--- src/rtl/song_reader_pkg.sv ---
// Shared widths, state encoding and end-of-song marker for the song reader
// and its song ROM.
package song_reader_pkg;

  localparam int SONG_W = 4;
  localparam int IDX_W  = 5;
  localparam int NOTE_W = 6;
  localparam int DUR_W  = 6;
  localparam int ADDR_W = SONG_W + IDX_W;
  localparam int ROM_W  = NOTE_W + DUR_W;

  localparam logic [ROM_W-1:0] END_MARK = '0;

  typedef enum logic [2:0] {
    IDLE   = 3'd0,
    FETCH  = 3'd1,
    DECODE = 3'd2,
    PLAY   = 3'd3,
    DONE   = 3'd4
  } state_t;

endpackage

--- src/rtl/song_reader_dff.sv ---
// Async active-high reset flip-flop cell; every register resets to zero.
module song_reader_dff #(
  parameter int W = 1
) (
  input  logic         i_clk,
  input  logic         i_rst,
  input  logic [W-1:0] i_d,
  output logic [W-1:0] o_q
);

  always_ff @(posedge i_clk or posedge i_rst) begin
    if (i_rst) o_q <= '0;
    else       o_q <= i_d;
  end

endmodule

--- src/rtl/song_reader.sv ---
// Walks one song of the ROM and hands each {note, duration} to the note player
// with a new_note / note_done handshake; pulses song_done at the end.
module song_reader
  import song_reader_pkg::*;
(
  input  logic              clk,
  input  logic              reset,
  input  logic              play,
  input  logic              reset_player,
  input  logic [SONG_W-1:0] song,
  input  logic              note_done,
  output logic [ADDR_W-1:0] rom_addr,
  input  logic [ROM_W-1:0]  rom_data,
  output logic [NOTE_W-1:0] note,
  output logic [DUR_W-1:0]  duration,
  output logic              new_note,
  output logic              song_done
);

  logic [2:0]        r_state;
  logic [IDX_W-1:0]  r_idx;
  logic [SONG_W-1:0] r_song;
  logic [NOTE_W-1:0] r_note;
  logic [DUR_W-1:0]  r_dur;
  logic              r_new_note;
  logic              r_song_done;

  state_t            w_state;
  state_t            w_state_nxt;
  logic [IDX_W-1:0]  w_idx_nxt;
  logic [SONG_W-1:0] w_song_nxt;
  logic [NOTE_W-1:0] w_note_nxt;
  logic [DUR_W-1:0]  w_dur_nxt;
  logic              w_new_note_nxt;
  logic              w_song_done_nxt;

  assign w_state = state_t'(r_state);

  always_comb begin
    w_state_nxt     = w_state;
    w_idx_nxt       = r_idx;
    w_song_nxt      = r_song;
    w_note_nxt      = r_note;
    w_dur_nxt       = r_dur;
    w_new_note_nxt  = 1'b0;
    w_song_done_nxt = 1'b0;
    // Restart beats every other transition, including a concurrent note_done.
    if (reset_player) begin
      w_state_nxt = IDLE;
      w_idx_nxt   = '0;
      w_note_nxt  = '0;
      w_dur_nxt   = '0;
    end else begin
      case (w_state)
        IDLE: begin
          if (play) begin
            w_song_nxt  = song;
            w_state_nxt = FETCH;
          end
        end
        FETCH: begin
          if (play) w_state_nxt = DECODE;
        end
        DECODE: begin
          if (rom_data == END_MARK) begin
            w_state_nxt     = DONE;
            w_song_done_nxt = 1'b1;
          end else begin
            w_note_nxt     = rom_data[ROM_W-1:DUR_W];
            w_dur_nxt      = rom_data[DUR_W-1:0];
            w_new_note_nxt = 1'b1;
            w_state_nxt    = PLAY;
          end
        end
        PLAY: begin
          if (note_done) begin
            if (r_idx == '1) begin
              w_state_nxt     = DONE;
              w_song_done_nxt = 1'b1;
            end else begin
              w_idx_nxt   = r_idx + 1'b1;
              w_state_nxt = FETCH;
            end
          end
        end
        DONE:    w_state_nxt = DONE;
        default: w_state_nxt = IDLE;
      endcase
    end
  end

  song_reader_dff #(.W(3))      u_state (.i_clk(clk), .i_rst(reset), .i_d(w_state_nxt),     .o_q(r_state));
  song_reader_dff #(.W(IDX_W))  u_idx   (.i_clk(clk), .i_rst(reset), .i_d(w_idx_nxt),       .o_q(r_idx));
  song_reader_dff #(.W(SONG_W)) u_song  (.i_clk(clk), .i_rst(reset), .i_d(w_song_nxt),      .o_q(r_song));
  song_reader_dff #(.W(NOTE_W)) u_note  (.i_clk(clk), .i_rst(reset), .i_d(w_note_nxt),      .o_q(r_note));
  song_reader_dff #(.W(DUR_W))  u_dur   (.i_clk(clk), .i_rst(reset), .i_d(w_dur_nxt),       .o_q(r_dur));
  song_reader_dff #(.W(1))      u_newn  (.i_clk(clk), .i_rst(reset), .i_d(w_new_note_nxt),  .o_q(r_new_note));
  song_reader_dff #(.W(1))      u_done  (.i_clk(clk), .i_rst(reset), .i_d(w_song_done_nxt), .o_q(r_song_done));

  assign rom_addr  = {r_song, r_idx};
  assign note      = r_note;
  assign duration  = r_dur;
  assign new_note  = r_new_note;
  assign song_done = r_song_done;

endmodule

--- config.mk ---
export PLATFORM = asap7
export DESIGN_NAME = song_reader
export DESIGN_NICKNAME = d
export VERILOG_FILES = /design/src/rtl/song_reader_pkg.sv /design/src/rtl/song_reader_dff.sv /design/src/rtl/song_reader.sv
export SDC_FILE = /design/constraint.sdc
export NUM_CORES = 1
export LEC_CHECK = 0
export ABC_AREA = 1
export BUFFER_PORTS_ARGS = -buffer_cell BUFx4_ASAP7_75t_R
export CORE_UTILIZATION = 35
export CORNER = TC
export CTS_CLUSTER_DIAMETER = 50
export DETAILED_ROUTE_END_ITERATION = 6
export SLEW_MARGIN = 10
export SYNTH_ARGS = -nofsm -noshare
export SYNTH_HDL_FRONTEND = slang
export SYNTH_SLANG_ARGS = --single-unit
--- constraint.sdc ---
# times in ps, capacitances in fF
create_clock -name clk -period 295 [get_ports clk]
set_input_delay 44.25 -clock clk [delete_from_list [all_inputs] [get_ports clk]]
set_output_delay 44.25 -clock clk [all_outputs]
set_load 3 [all_outputs]
Word level (Yosys, flattened, before mapping)
Index checks and enable logic that the tools add are counted.
{"block": "op_classes", "addsub": 1, "n_eq_ne": 10, "n_mux": 25, "bitwise": 1, "reduce_logical": 9}
{"op": "6-bit 2-to-1 mux", "n": 6}
{"op": "5-bit 2-to-1 mux", "n": 4}
{"op": "3-bit 2-to-1 mux", "n": 6}
{"op": "3-bit one-hot mux with 5 select lines", "n": 1}
{"op": "12-bit logical NOT", "n": 1}
{"op": "3-bit inequality test (second input constant)", "n": 3}
{"op": "3-bit AND reduction", "n": 3}
{"op": "1-bit 2-to-1 mux", "n": 7}
{"op": "3-bit by 2-bit == test with 1-bit output (second input constant)", "n": 2}
{"op": "2-bit nonzero test", "n": 3}
{"op": "5-bit by 1-bit adder with 5-bit output (second input constant)", "n": 1}
{"op": "5-bit == test (second input constant)", "n": 1}
{"op": "2-bit inequality test (second input constant)", "n": 2}
{"op": "3-bit by 1-bit == test with 1-bit output (second input constant)", "n": 1}
{"op": "3-bit == test (second input constant)", "n": 1}
{"op": "3-bit logical NOT", "n": 1}
{"op": "1-bit one-hot mux with 2 select lines", "n": 1}
{"op": "2-bit AND reduction", "n": 1}
{"op": "1-bit inverter", "n": 1}
{"block": "word_totals", "ff_bits": 26, "input_bits": 21, "out_inout_bits": 23, "word_cells": 53}

Longest topological paths before layout
Gate-level depths: netlist of run 1.
{"block": "depth", "depth_word": 5, "ltp_mapped": 8, "depth_no_buf": 8}

Hierarchy
A second synthesis of run 1 with hierarchy kept.
{"block": "hier_totals", "cells_unflattened": 184, "hier_area_um2": 24.028}
{"mod": "song_reader", "instances": 1, "cells_each": 118, "area_each_um2": 11.460, "seq_area_each_um2": 0.000}
{"mod": "song_reader_dff at u_dur ...", "instances": 2, "cells_each": 14, "area_each_um2": 2.829, "seq_area_each_um2": 2.274}
{"mod": "song_reader_dff at u_idx", "instances": 1, "cells_each": 12, "area_each_um2": 2.377, "seq_area_each_um2": 1.895}
{"mod": "song_reader_dff at u_song", "instances": 1, "cells_each": 10, "area_each_um2": 1.925, "seq_area_each_um2": 1.516}
{"mod": "song_reader_dff at u_state", "instances": 1, "cells_each": 8, "area_each_um2": 1.473, "seq_area_each_um2": 1.137}
{"mod": "song_reader_dff at u_done ...", "instances": 2, "cells_each": 4, "area_each_um2": 0.569, "seq_area_each_um2": 0.379}

Least setup slack after synthesis of run 1
No wires, ideal clock.
{"block": "synth_timing", "path_type": "flip-flop to flip-flop", "from": "reg u_state.o_q[2]", "to": "reg u_dur.o_q[1]", "setup_ps": 26.9, "arrival_ps": 214.3, "required_time_ps": 268.1, "slack_ps": 53.8, "path_stages_with_launch": 8, "n_path_buf": 1, "synth_period_minus_slack_ps": 241.2, "path_cell_list": "DFFASRHQNx1 > INVx2 > NOR2x2 > NAND2x1 > AOI21x1 > OR2x6 > BUFx12f > OAI21x1"}
{"block": "synth_via", "elab_chain_len": 3}
{"element": "from (decl)", "line": "song_reader_dff.sv:8", "source": "output logic [W-1:0] o_q"}
{"element": "from (signal assigned)", "line": "song_reader_dff.sv:13", "source": "else o_q <= i_d;"}
{"element": "3-bit by 2-bit == test with 1-bit output", "line": "song_reader.sv:54", "source": "case (w_state)"}
{"element": "2-bit nonzero test (no line)"}
{"element": "2-bit AND reduction (no line)"}
{"element": "to (signal assigned)", "line": "song_reader_dff.sv:13"}
{"element": "to (decl)", "line": "song_reader_dff.sv:8"}
No other way between the ends.
A chain may end at the register's enable or synchronous reset.

Final worst setup path of run 1
{"block": "layout_timing", "from": "reg u_state.o_q[2]", "to": "reg u_idx.o_q[0]"}
{"block": "layout_via", "elab_chain_len": 3}
{"element": "3-bit by 2-bit == test with 1-bit output", "line": "song_reader.sv:54"}
{"element": "2-bit nonzero test (no line)"}
{"element": "3-bit AND reduction (no line)"}
{"element": "to (signal assigned)", "line": "song_reader_dff.sv:13"}
{"element": "to (decl)", "line": "song_reader_dff.sv:8"}
No other way between the ends.

==> key figures, run 1 <==
STA
  – Final worst-path cycle share: 83.8%
  – Setup WS post-layout: 47.8 ps
  – Fin. max-slew vios: 0
  – Min Tclk post-route: 247 ps
  – Fmax: 4050 MHz
  – RSZ-0062 raised after global routing: no
  – Final setup TNS: 0 ps
  – Worst slew pin tran: 78.7 ps
  – Setup Viol. Count Final: 0
  – Relative slew margins: between 70% and 80%
  – Clock skew: 7.01 ps
  – Final Hold Violating Endpoints: 0

Run
  – Reported max-cap violation count: 0

Clock tree
  – Htree depth: 1
  – Total CTS buffers: 3
  – CTS root buf: BUFx2
  – Clk Latency, worst-skew pair: 52 ps
  – CTS tree: built
  – Clock sinks: 26
  – CTS clock-pin slew for the worst setup and hold paths: 48 ps
  – CTS max path bufs: 2
  – CTS-repair resized insts: 0
  – # Post-CTS Setup Buffers: 0
  – Hold-fix buffers at CTS: 0

Synthesis
  – Synth warnings: 1
  – Syn Inst Count: 160
  – Prevailing post-synth register cell: DFFASRHQNx1
  – Post-synth top area cell: DFFASRHQNx1
  – Post-synth ARST share: 100%
  – Mean Syn Cell Area: 0.141 sq um
  – Post-synthesis simple-gate area fraction: between 20% and 30%
  – Register bit total from synthesis: 26
  – Count leader, synth: INVx1
  – Register area share after synthesis: 43.8%
  – Adder-cell area share of the yosys netlist: 0%
  – Xor/xnor share of the synthesized area: 0%
  – Area contributors post-synth: DFFASRHQNx1 44%, OAI21x1 11%, NAND3x1 11%
  – Synth cell count leaders: 32 x INVx1, 26 x DFFASRHQNx1, 23 x NOR2x1, 21 x OAI21x1, 15 x NAND3x1
  – Synth top area share: 43.8%
  – Distinct cells, synth: 24
  – Synthesized cell area: 22.5 sq um
  – Largest family of logic cells by synthesized area: simple AND/OR/NAND/NOR gates
  – Compound-gate portion of the synthesized area: 16.4%

Place
  – Routability cong.: 0.520
  – Half-perimeter wire length after placement: around 320 um
  – Post-place setup slack: 52.2 ps
  – Placed cell area: 29.3 sq um
  – PortBufs: between 40 and 50

Cells and area
  – Final instance area: 29.6 sq um
  – Share of cells above drive strength 1: 25.5%
  – Nets: 253
  – Footprint of the multi-input gates: roughly 10 sq um
  – Register area: 9.86 sq um
  – FILL cells: 343
  – Final Util: 47.3%
  – Antenna diodes: 0
  – Syn-to-layout area delta: 31.5%

Power and ir drop
  – Pint: 0.207 mW
  – Total Power: 0.368 mW
  – P per Cell Area: 12,400 nW/um^2
  – Sw Pwr: between 0.15 and 0.2 mW
  – Switching share of power: 43.8%
  – Sequential share of power: 36.5%
  – Worst VDD drop: 0.00318 V
  – Clock power frac: 12.1%
  – Logic pwr share: between 50% and 60%
  – Total leakage power: 20.8 nW

Routing
  – Drc violations: 0
  – WL M3: between 150 and 200 um
  – Vias after detailed routing: 1,558
  – Antenna Nets Post-Route: 0
  – Drt first pass iters: 2
  – DR vias/cell: 5.39
  – Final WL: ~390 um
  – M4 wire length: 37 um
  – WL M2: 155 um
  – Starting DRC count in detailed routing: 31
  – Top sig layer: M5
  – Routed wire per std cell: roughly 1.3 um

Setup path
  – CP arrival: 281 ps
  – Worst-path fanout max: 4
  – Critical path capture point type: register
  – Setup crit start kind: register
  – Critical path's slowest cell: DFFASRHQNx1
  – Critical path class: reg -> reg
  – Required time worst endpoint: 329 ps
  – Crit path largest cell delay: 80 ps
  – CP bufs+invs: 2
  – Critical-path cell list: INVx2, NOR2x2, NAND2x1, INVx2, OAI21x1, NOR2x1, NOR2x1, NOR2x1
  – Most frequent cell on the critical path: NOR2x1
  – Worst path top cell family by delay: simple AND/OR/NAND/NOR gates

GRT
  – Total Routing Usage GR: 5.00%
  – Maximum number of pins on one net before global-route repair: 27
  – Vias in the first global route: 1,460
  – Grt ovf: 0
  – First-pass GRT wire length: 648 um

Floorplan
  – Die Ht: 10.0 um
  – Core Rows: 29
  – Initial Utilization: 36.0%
  – Ports: 44
  – Core Region: 62.6 sq um
  – Total die area: 100 sq um
  – Die outline width: 10.0 um

Run status
  – Status: complete, no violations

Min path
  – Min-delay worst type: in -> reg
-- power by group through the flow --
stage	clock network, mW	registers [mW]	logic, mW
finish	0.0445	0.134	0.189
CTS	0.0463	0.135	0.191
global route	0.0483	0.136	0.199
floorplan	0	0.135	0.142
detailed placement	0	0.138	0.191
global placement	0	0.138	0.191
-- worst reg2reg max path, stage by stage, from the launching register on --
cell,delay [ps]
DFFASRHQNx1,80
INVx2,19
NOR2x2,14
NAND2x1,21
INVx2,17
OAI21x1,17
NOR2x1,29
NOR2x1,19
NOR2x1,13
-- cell families (layout without fill, tap and decap cells) --
kind of cell | count (synthesis) | count (layout)
AND/OR/NAND/NOR | 59 | 59
buffers and inverters | 41 | 87
AO/OA/AOI/OAI | 33 | 33
flip-flops | 26 | 26
other | 1 | 26
-- path summary, 6_finish.rpt --
kind | endpoint | slack [ps] | start | cells after the start
min reg2reg | u_dur.o_q[4] | 54 | u_dur.o_q[4] | 1
max reg2reg | u_idx.o_q[0] | 48 | u_state.o_q[2] | 8
min in group asynchronous | u_dur.o_q[4] | 23 | reset | 3
max | u_idx.o_q[0] | 48 | u_state.o_q[2] | 8
min | u_idx.o_q[4] | 3 | reset_player | 2
max in group asynchronous | u_idx.o_q[2] | 246 | reset | 3
-- state kept, by name, summed over array words and instances (netlist names) --
register,count
u_done.o_q,1
u_dur.o_q,6
u_idx.o_q,5
u_newn.o_q,1
u_note.o_q,6
u_song.o_q,4
u_state.o_q,3
-- layer usage --
| metal | up-vias | GRT usage (%) |
|---|---|---|
| M6 | 0 | 0 |
| M7 | - | 0 |
| M5 | 0 | 2.04 |
| M2 | 835 | 11.5 |
| M1 | 612 | - |
| M4 | 26 | 1.84 |
| M3 | 85 | 9.27 |
-- per-stage QoR --
step	hold slack [ps]	cells
floorplan	38.9	185
global placement	56.5	285
detailed placement	56.9	285
CTS	2.04	289
global route	1.40	289
finish	2.66	289
-- cell usage in the layout, fill, tap and decap left out --
cell,instances
BUFx3,4
DFFASRHQNx1,26
INVx3,1
AND3x1,3
NOR3x1,2
NOR2x1,23
BUFx2,3
AND2x2,1
OR2x6,1
OR4x1,1
NOR2x2,1
NAND3x1,15
AND4x1,1
BUFx4,43
AOI21x1,6
TIEHIx1,26
AO21x1,5
OAI21x1,21
INVx2,4
OA21x2,1
OR3x1,2
NAND2x1,9
INVx1,32
-- layout make-up --
cell class	count	share of cell area [%]
tap	58	5.71
tie	26	3.84
clock inverter	1	0.246
sequential	26	33.3
clock buffer	3	0.739
inverter	36	5.51
timing repair buffer	47	16.0
multi-input combinational	92	34.7
Note: power is estimated with default switching activity, not from simulation.
==> run 2: changes to the inputs <==
==> constraint.sdc (replaced) <==
# times in ps, capacitances in fF
create_clock -name clk -period 210 [get_ports clk]
set_input_delay 31.5 -clock clk [delete_from_list [all_inputs] [get_ports clk]]
set_output_delay 31.5 -clock clk [all_outputs]
set_load 3 [all_outputs]
==> run 2 against run 1 <==
Clock power grew 25%. Highest routed layer unchanged. Combinational power grew 71%. Hold slack improved by 5.5 ps. Critical endpoint is now u_idx.o_q[3]. Utilization up 7.5 points. Global-route usage increased by 0.43 points. Non-clock buffer count is 39 higher. Sequential share of layout area down 4.5 points. Clock skew down 3.1 ps. The flow now finishes with violations (setup timing). Final cell count rose by 13%. First-iteration DRC count down 6.5%.
==> key figures, run 2 (synthesis gave the netlist of run 1 again) <==
Clock tree
  – CTS clock-pin slew for the worst setup and hold paths: 41 ps
  – CTS max path bufs: 2
  – Clock sinks: 26
  – Total CTS buffers: 3
  – CTS tree: built
  – Htree depth: 1
  – Clk Latency, worst-skew pair: around 49 ps
  – CTS root buf: BUFx2

Cells and area
  – Antenna diodes: 0
  – Final instance area: ~34 sq um
  – Nets: just under 300
  – Final Util: 54.8%
  – Most common library cell in the layout ignoring fill and taps: BUFx4
  – Non-filler cells, final: ~330
  – Biggest regs: u_dur.o_q: 6 flops, u_note.o_q: 6 flops, u_idx.o_q: 5 flops
  – Share of cells above drive strength 1: a little over two fifths
  – Syn-to-layout area delta: 52.3%
  – Commonest non-fill, non-tap cells in the layout: 40 x BUFx4, 34 x BUFx3, 27 x INVx1, 26 x DFFASRHQNx1, 26 x TIEHIx1
  – FILL cells: roughly 340

Min path
  – Min-delay worst type: in -> reg
  – WHS Path Cells: 3

Place
  – Half-perimeter wire length after placement: 335 um
  – PortBufs: 43
  – Placed cells: 307
  – Routability cong.: 0.508
  – Placed cell area: 31.4 sq um

STA
  – Final Hold Violating Endpoints: 0
  – Min Tclk post-route: between 200 and 250 ps
  – Relative slew margins: 74.3%
  – Worst slew pin tran: about 82 ps
  – Fin. max-slew vios: 0
  – Final worst-path cycle share: 103%
  – Fmax: about 4600 MHz
  – Setup Viol. Count Final: 22
  – Clock skew: 3.92 ps
  – Final setup TNS: -89.4 ps
  – Setup WS post-layout: -6.99 ps
  – RSZ-0062 raised after global routing: yes

Power and ir drop
  – Clock power frac: 9.9%
  – Pint: approximately 0.33 mW
  – Total leakage power: roughly 29 nW
  – P per Cell Area: 16,500 nW/um^2
  – Total Power: ~0.57 mW
  – Sw Pwr: 0.239 mW
  – Switching share of power: about 42%
  – Worst VDD drop: 0.00465 V
  – Logic pwr share: 57.3%
  – Sequential share of power: 32.8%

Setup path
  – Worst-path fanout max: 4
  – Setup crit start kind: register
  – CP arrival: 250 ps
  – Critical path capture point type: register
  – Critical path class: reg -> reg
  – Worst R2R Path Depth: 8
  – Required time worst endpoint: 243 ps

Floorplan
  – Initial Utilization: 36.0%
  – Total die area: about 100 sq um
  – Die outline width: 10.0 um
  – Core Region: ~63 sq um
  – Die Ht: ~10 um
  – Ports: 44
  – Core Rows: 29

GRT
  – First-pass GRT wire length: 724 um
  – Total Routing Usage GR: 5.43%
  – Maximum number of pins on one net before global-route repair: 27
  – Grt ovf: 0
  – Vias in the first global route: 1,651

Run
  – Reported max-cap violation count: 0

Routing
  – Drc violations: 0
  – Final WL: 424 um
  – Drt first pass iters: 2
  – Starting DRC count in detailed routing: 29
  – DR vias/cell: 5.15
  – Routed wire per std cell: between 1 and 1.5 um
  – Antenna Nets Post-Route: 0
  – Vias after detailed routing: 1,683

Run status
  – Failing checks: setup timing
  – Status: finished with violations
-- run 2: changes by cell type in the layout (fill, tap and decap cells not counted), sizes merged --
cell	previous run	this run
INV	37	36
BUF	50	89
-- run 2: power groups by stage --
stage	registers [mW]	clock network, mW	logic [mW]
floorplan	0.189	0	0.200
global placement	0.190	0	0.299
detailed placement	0.190	0	0.299
CTS	0.186	0.0582	0.320
global route	0.188	0.0617	0.340
finish	0.185	0.0557	0.324
-- run 2: final timing paths --
| check | to | from | slack, ps |
|---|---|---|---|
| max | u_idx.o_q[3] | u_state.o_q[2] | -7 |
| min | u_done.o_q | note_done | 8 |
| max reg2reg | u_idx.o_q[3] | u_state.o_q[2] | -7 |
| min reg2reg | u_dur.o_q[1] | u_dur.o_q[1] | 54 |
| max in group asynchronous | u_dur.o_q[5] | reset | 169 |
| min in group asynchronous | u_idx.o_q[2] | reset | 12 |
-- run 2: per-stage QoR --
stage          setup WS [ps]  hold WS [ps]
2_1_floorplan          -31.2          26.1
3_3_place_gp           -6.21          56.5
3_5_place_dp           -8.88          56.7
4_1_cts                -8.04          6.84
5_1_grt                -14.5          5.31
6_report               -6.99          8.19
-- run 2: worst max-delay path: stages (launching register included) --
cell	delay, ps
DFFASRHQNx1	70
INVx2	15
NOR2x2	15
NAND2x2	17
INVx3	15
OAI21x1	20
NOR2x2	21
AOI21x1	14
NOR2x1	13
-- run 2: cell type report --
cell class | instances | area (sq um) | area share [%]
Tap cell | 58 | 1.69 | 4.93
Clock buffer | 3 | 0.219 | 0.638
Timing Repair Buffer | 86 | 8.49 | 24.8
Sequential cell | 26 | 9.86 | 28.8
Multi-Input combinational cell | 92 | 11.1 | 32.5
Tie cell | 26 | 1.14 | 3.32
Inverter | 36 | 1.75 | 5.10
-- run 2: layer usage --
layer / routed length, um / GRT usage, % / up-vias
M7: 0 / 0 / -
M6: 0 / 0 / 0
M5: 19 / 1.79 / 0
M4: 35 / 1.88 / 25
M3: 204 / 10.7 / 72
M2: 165 / 12.1 / 899
M1: - / - / 687
-- run 2: timing repair --
action | in CTS | in global routing
setup buffers | 7 | 7
endpoints found under the hold margin | 4 | 0
gates resized for setup | 19 | 8
pin swaps | 14 | 3
setup endpoints to repair | 26 | 31
hold buffers | 4 | 0
==> run 3: changes to the inputs <==
--- a/config.mk
+++ b/config.mk
@@ -5,8 +5,8 @@
 export SDC_FILE = /design/constraint.sdc
 export NUM_CORES = 1
 export LEC_CHECK = 0
-export ABC_AREA = 1
 export BUFFER_PORTS_ARGS = -buffer_cell BUFx4_ASAP7_75t_R
+export CORE_ASPECT_RATIO = 1.2
 export CORE_UTILIZATION = 35
 export CORNER = TC
 export CTS_CLUSTER_DIAMETER = 50
==> constraint.sdc (replaced) <==
# times in ps, capacitances in fF
create_clock -name clk -period 205 [get_ports clk]
set_input_delay 30.75 -clock clk [delete_from_list [all_inputs] [get_ports clk]]
set_output_delay 30.75 -clock clk [all_outputs]
set_load 3 [all_outputs]
==> run 3 against run 2 <==
The flow still finishes with violations (setup timing). Non-clock buffer count decreased by 2. Sequential power decreased by 23%. Final area decreased by 5.1%. Largest cell class is now sequential cells. Largest power group unchanged. Highest routed layer unchanged.
==> key figures, run 3 <==
Run status
  – Status: finished with violations
  – Failing checks: setup timing

Clock tree
  – CTS clock-pin slew for the worst setup and hold paths: 43 ps
  – CTS root buf: BUFx2
  – Clock sinks: 26
  – Total CTS buffers: 3
  – Clk Latency, worst-skew pair: 50 ps
  – CTS tree: built
  – Htree depth: 1
  – CTS max path bufs: 2

Cells and area
  – Share of cells above drive strength 1: 42.7%
  – Syn-to-layout area delta: 53.7%
  – Antenna diodes: 0
  – Non-filler cells, final: 324
  – Final Util: 55.4%
  – Commonest non-fill, non-tap cells in the layout: 37 x BUFx4, 30 x BUFx3, 26 x DFFASRHQNx1, 26 x TIEHIx1, 24 x INVx1
  – Most common library cell in the layout ignoring fill and taps: BUFx4
  – Biggest regs: u_dur.o_q: 6 flops, u_note.o_q: 6 flops, u_idx.o_q: 5 flops
  – Nets: 284

Synthesis
  – Mean Syn Cell Area: 0.133 sq um
  – Area contributors post-synth: DFFASRHQNx1 47%, AO21x1 6.2%, INVx1 6.2%
  – Synth warnings: 1
  – Synth cell count leaders: 30 x INVx1, 26 x DFFASRHQNx1, 15 x AO21x1, 14 x NOR2x1, 11 x AND4x1
  – Prevailing post-synth register cell: DFFASRHQNx1
  – Distinct cells, synth: 26
  – Count leader, synth: INVx1
  – Syn Inst Count: 159
  – Synth top area share: a little under half
  – Post-synth ARST share: 100%
  – Post-synth top area cell: DFFASRHQNx1
  – Synthesized cell area: between 20 and 25 sq um
  – Register area share after synthesis: 46.6%
  – Register bit total from synthesis: 26

STA
  – Clock skew: 4.56 ps
  – Worst slew pin tran: 81.1 ps
  – Relative slew margins: 74.6%
  – Min Tclk post-route: about 230 ps
  – Fin. max-slew vios: 0
  – Final worst-path cycle share: 115%
  – Setup Viol. Count Final: 25
  – Setup WS post-layout: -29.8 ps
  – RSZ-0062 raised after global routing: yes
  – Fmax: 4260 MHz
  – Final Hold Violating Endpoints: 0

Place
  – PortBufs: 43
  – Placed cells: 306
  – Routability cong.: 0.522
  – Half-perimeter wire length after placement: 364 um

Setup path
  – Worst setup path endpoint: u_idx.o_q[1]
  – CP arrival: 272 ps
  – Worst Setup SP: u_idx.o_q[0]
  – Setup crit start kind: register
  – Worst-path fanout max: 5
  – Required time worst endpoint: about 240 ps
  – Critical path capture point type: register
  – Reg2Reg Launch Point: u_idx.o_q[0]
  – Worst R2R Path Depth: 4
  – Flop2flop setup slack: -30 ps
  – Reg2Reg Capture Point: u_idx.o_q[1]
  – Critical path class: reg -> reg

GRT
  – Maximum number of pins on one net before global-route repair: 27
  – Vias in the first global route: around 1,700
  – First-pass GRT wire length: 755 um
  – Grt ovf: 0
  – Total Routing Usage GR: 6.22%

Routing
  – Starting DRC count in detailed routing: 18
  – Antenna Nets Post-Route: 0
  – Drc violations: 0
  – Vias after detailed routing: 1,791
  – Final WL: between 400 and 500 um
  – DR vias/cell: 5.53
  – Drt first pass iters: 2
  – Routed wire per std cell: 1.47 um

Floorplan
  – Die outline width: 9.10 um
  – Total die area: 95.7 sq um
  – Core Rows: 31
  – Die Ht: 10.5 um
  – Ports: 44
  – Initial Utilization: 36.0%
  – Core Region: 58.8 sq um

Power and ir drop
  – Worst VDD drop: between 0.002 and 0.003 V
  – Total leakage power: 30.1 nW
  – P per Cell Area: 12,500 nW/um^2

Min path
  – Min-delay worst type: in -> async

Run
  – Reported max-cap violation count: 0
[run 3: final cells by class]
type / instances / area [sq um]
inverter: 31 / 1.49
sequential: 26 / 9.86
clock buffer: 4 / 0.394
tap: 62 / 1.81
timing repair buffer: 84 / 8.53
multi-input combinational: 91 / 9.33
fill: 349 / 26.2
tie: 26 / 1.14
[run 3: routing by layer]
layer	up-vias	GRT usage [%]	routed length, um
M3	86	13.0	248
M7	-	0	0
M1	710	-	-
M6	0	0	0
M4	26	1.57	36
M5	0	2.97	25
M2	969	12.8	166
[run 3: worst min-delay path by stage]
stage                     start             to  slack (ps)  depth (start not counted)
floorplan               song[0]  u_song.o_q[0]          41                          1
global placement        song[2]  u_song.o_q[2]          65                          2
detailed placement      song[2]  u_song.o_q[2]          66                          2
CTS                     song[2]  u_song.o_q[2]         0.1                          2
global route        rom_data[7]  u_note.o_q[1]           8                          3
finish                    reset  u_song.o_q[3]          11                          3
[run 3: logic make-up (layout without fill, tap and decap cells)]
| family | after synthesis | count (layout) | share of synthesized area, % |
|---|---|---|---|
| simple gates | 62 | 62 | 28.3 |
| buf+inv | 41 | 119 | 9.99 |
| compound gates | 28 | 28 | 14.2 |
| flops | 26 | 26 | 46.6 |
| other cells | 1 | 26 | 0.207 |
| xor+xnor | 1 | 1 | 0.758 |
[run 3: per-stage QoR]
step | setup slack [ps] | TNS (ps) | cell area, sq um | total power, mW | hold slack, ps
final | -29.8 | -427 | 32.5 | 0.408 | 10.8
after global placement | -23.9 | -368 | 30.5 | 0.325 | 65.4
after global routing | -33.5 | -598 | 32.5 | 0.424 | 8.45
after CTS | -28.0 | -418 | 31.9 | 0.407 | 0.108
after detailed placement | -26.7 | -403 | 30.5 | 0.326 | 65.8
after floorplan | -31.0 | -312 | 22.4 | 0.254 | 41.4
[run 3: critical path, stage by stage, from the launching register on]
cell	delay (ps)
DFFASRHQNx1	70
OR5x2	67
AND5x2	35
NAND2x1	20
AND3x1	29
[run 3: what timing repair did]
action	in CTS	in global routing
gates cloned	0	0
endpoints found under the hold margin	0	4
pin swaps	11	3
hold buffers	0	4
gates resized for setup	15	6
setup endpoints to repair	30	30
setup buffers	8	3
[run 3: power breakdown]
group / internal, mW / leakage [nW] / switching [mW]
clock: 0.0316 / 0.443 / 0.0446
sequential: 0.128 / 3.94 / 0.0152
combinational: 0.103 / 25.7 / 0.0863
total: 0.262 / 30.1 / 0.146
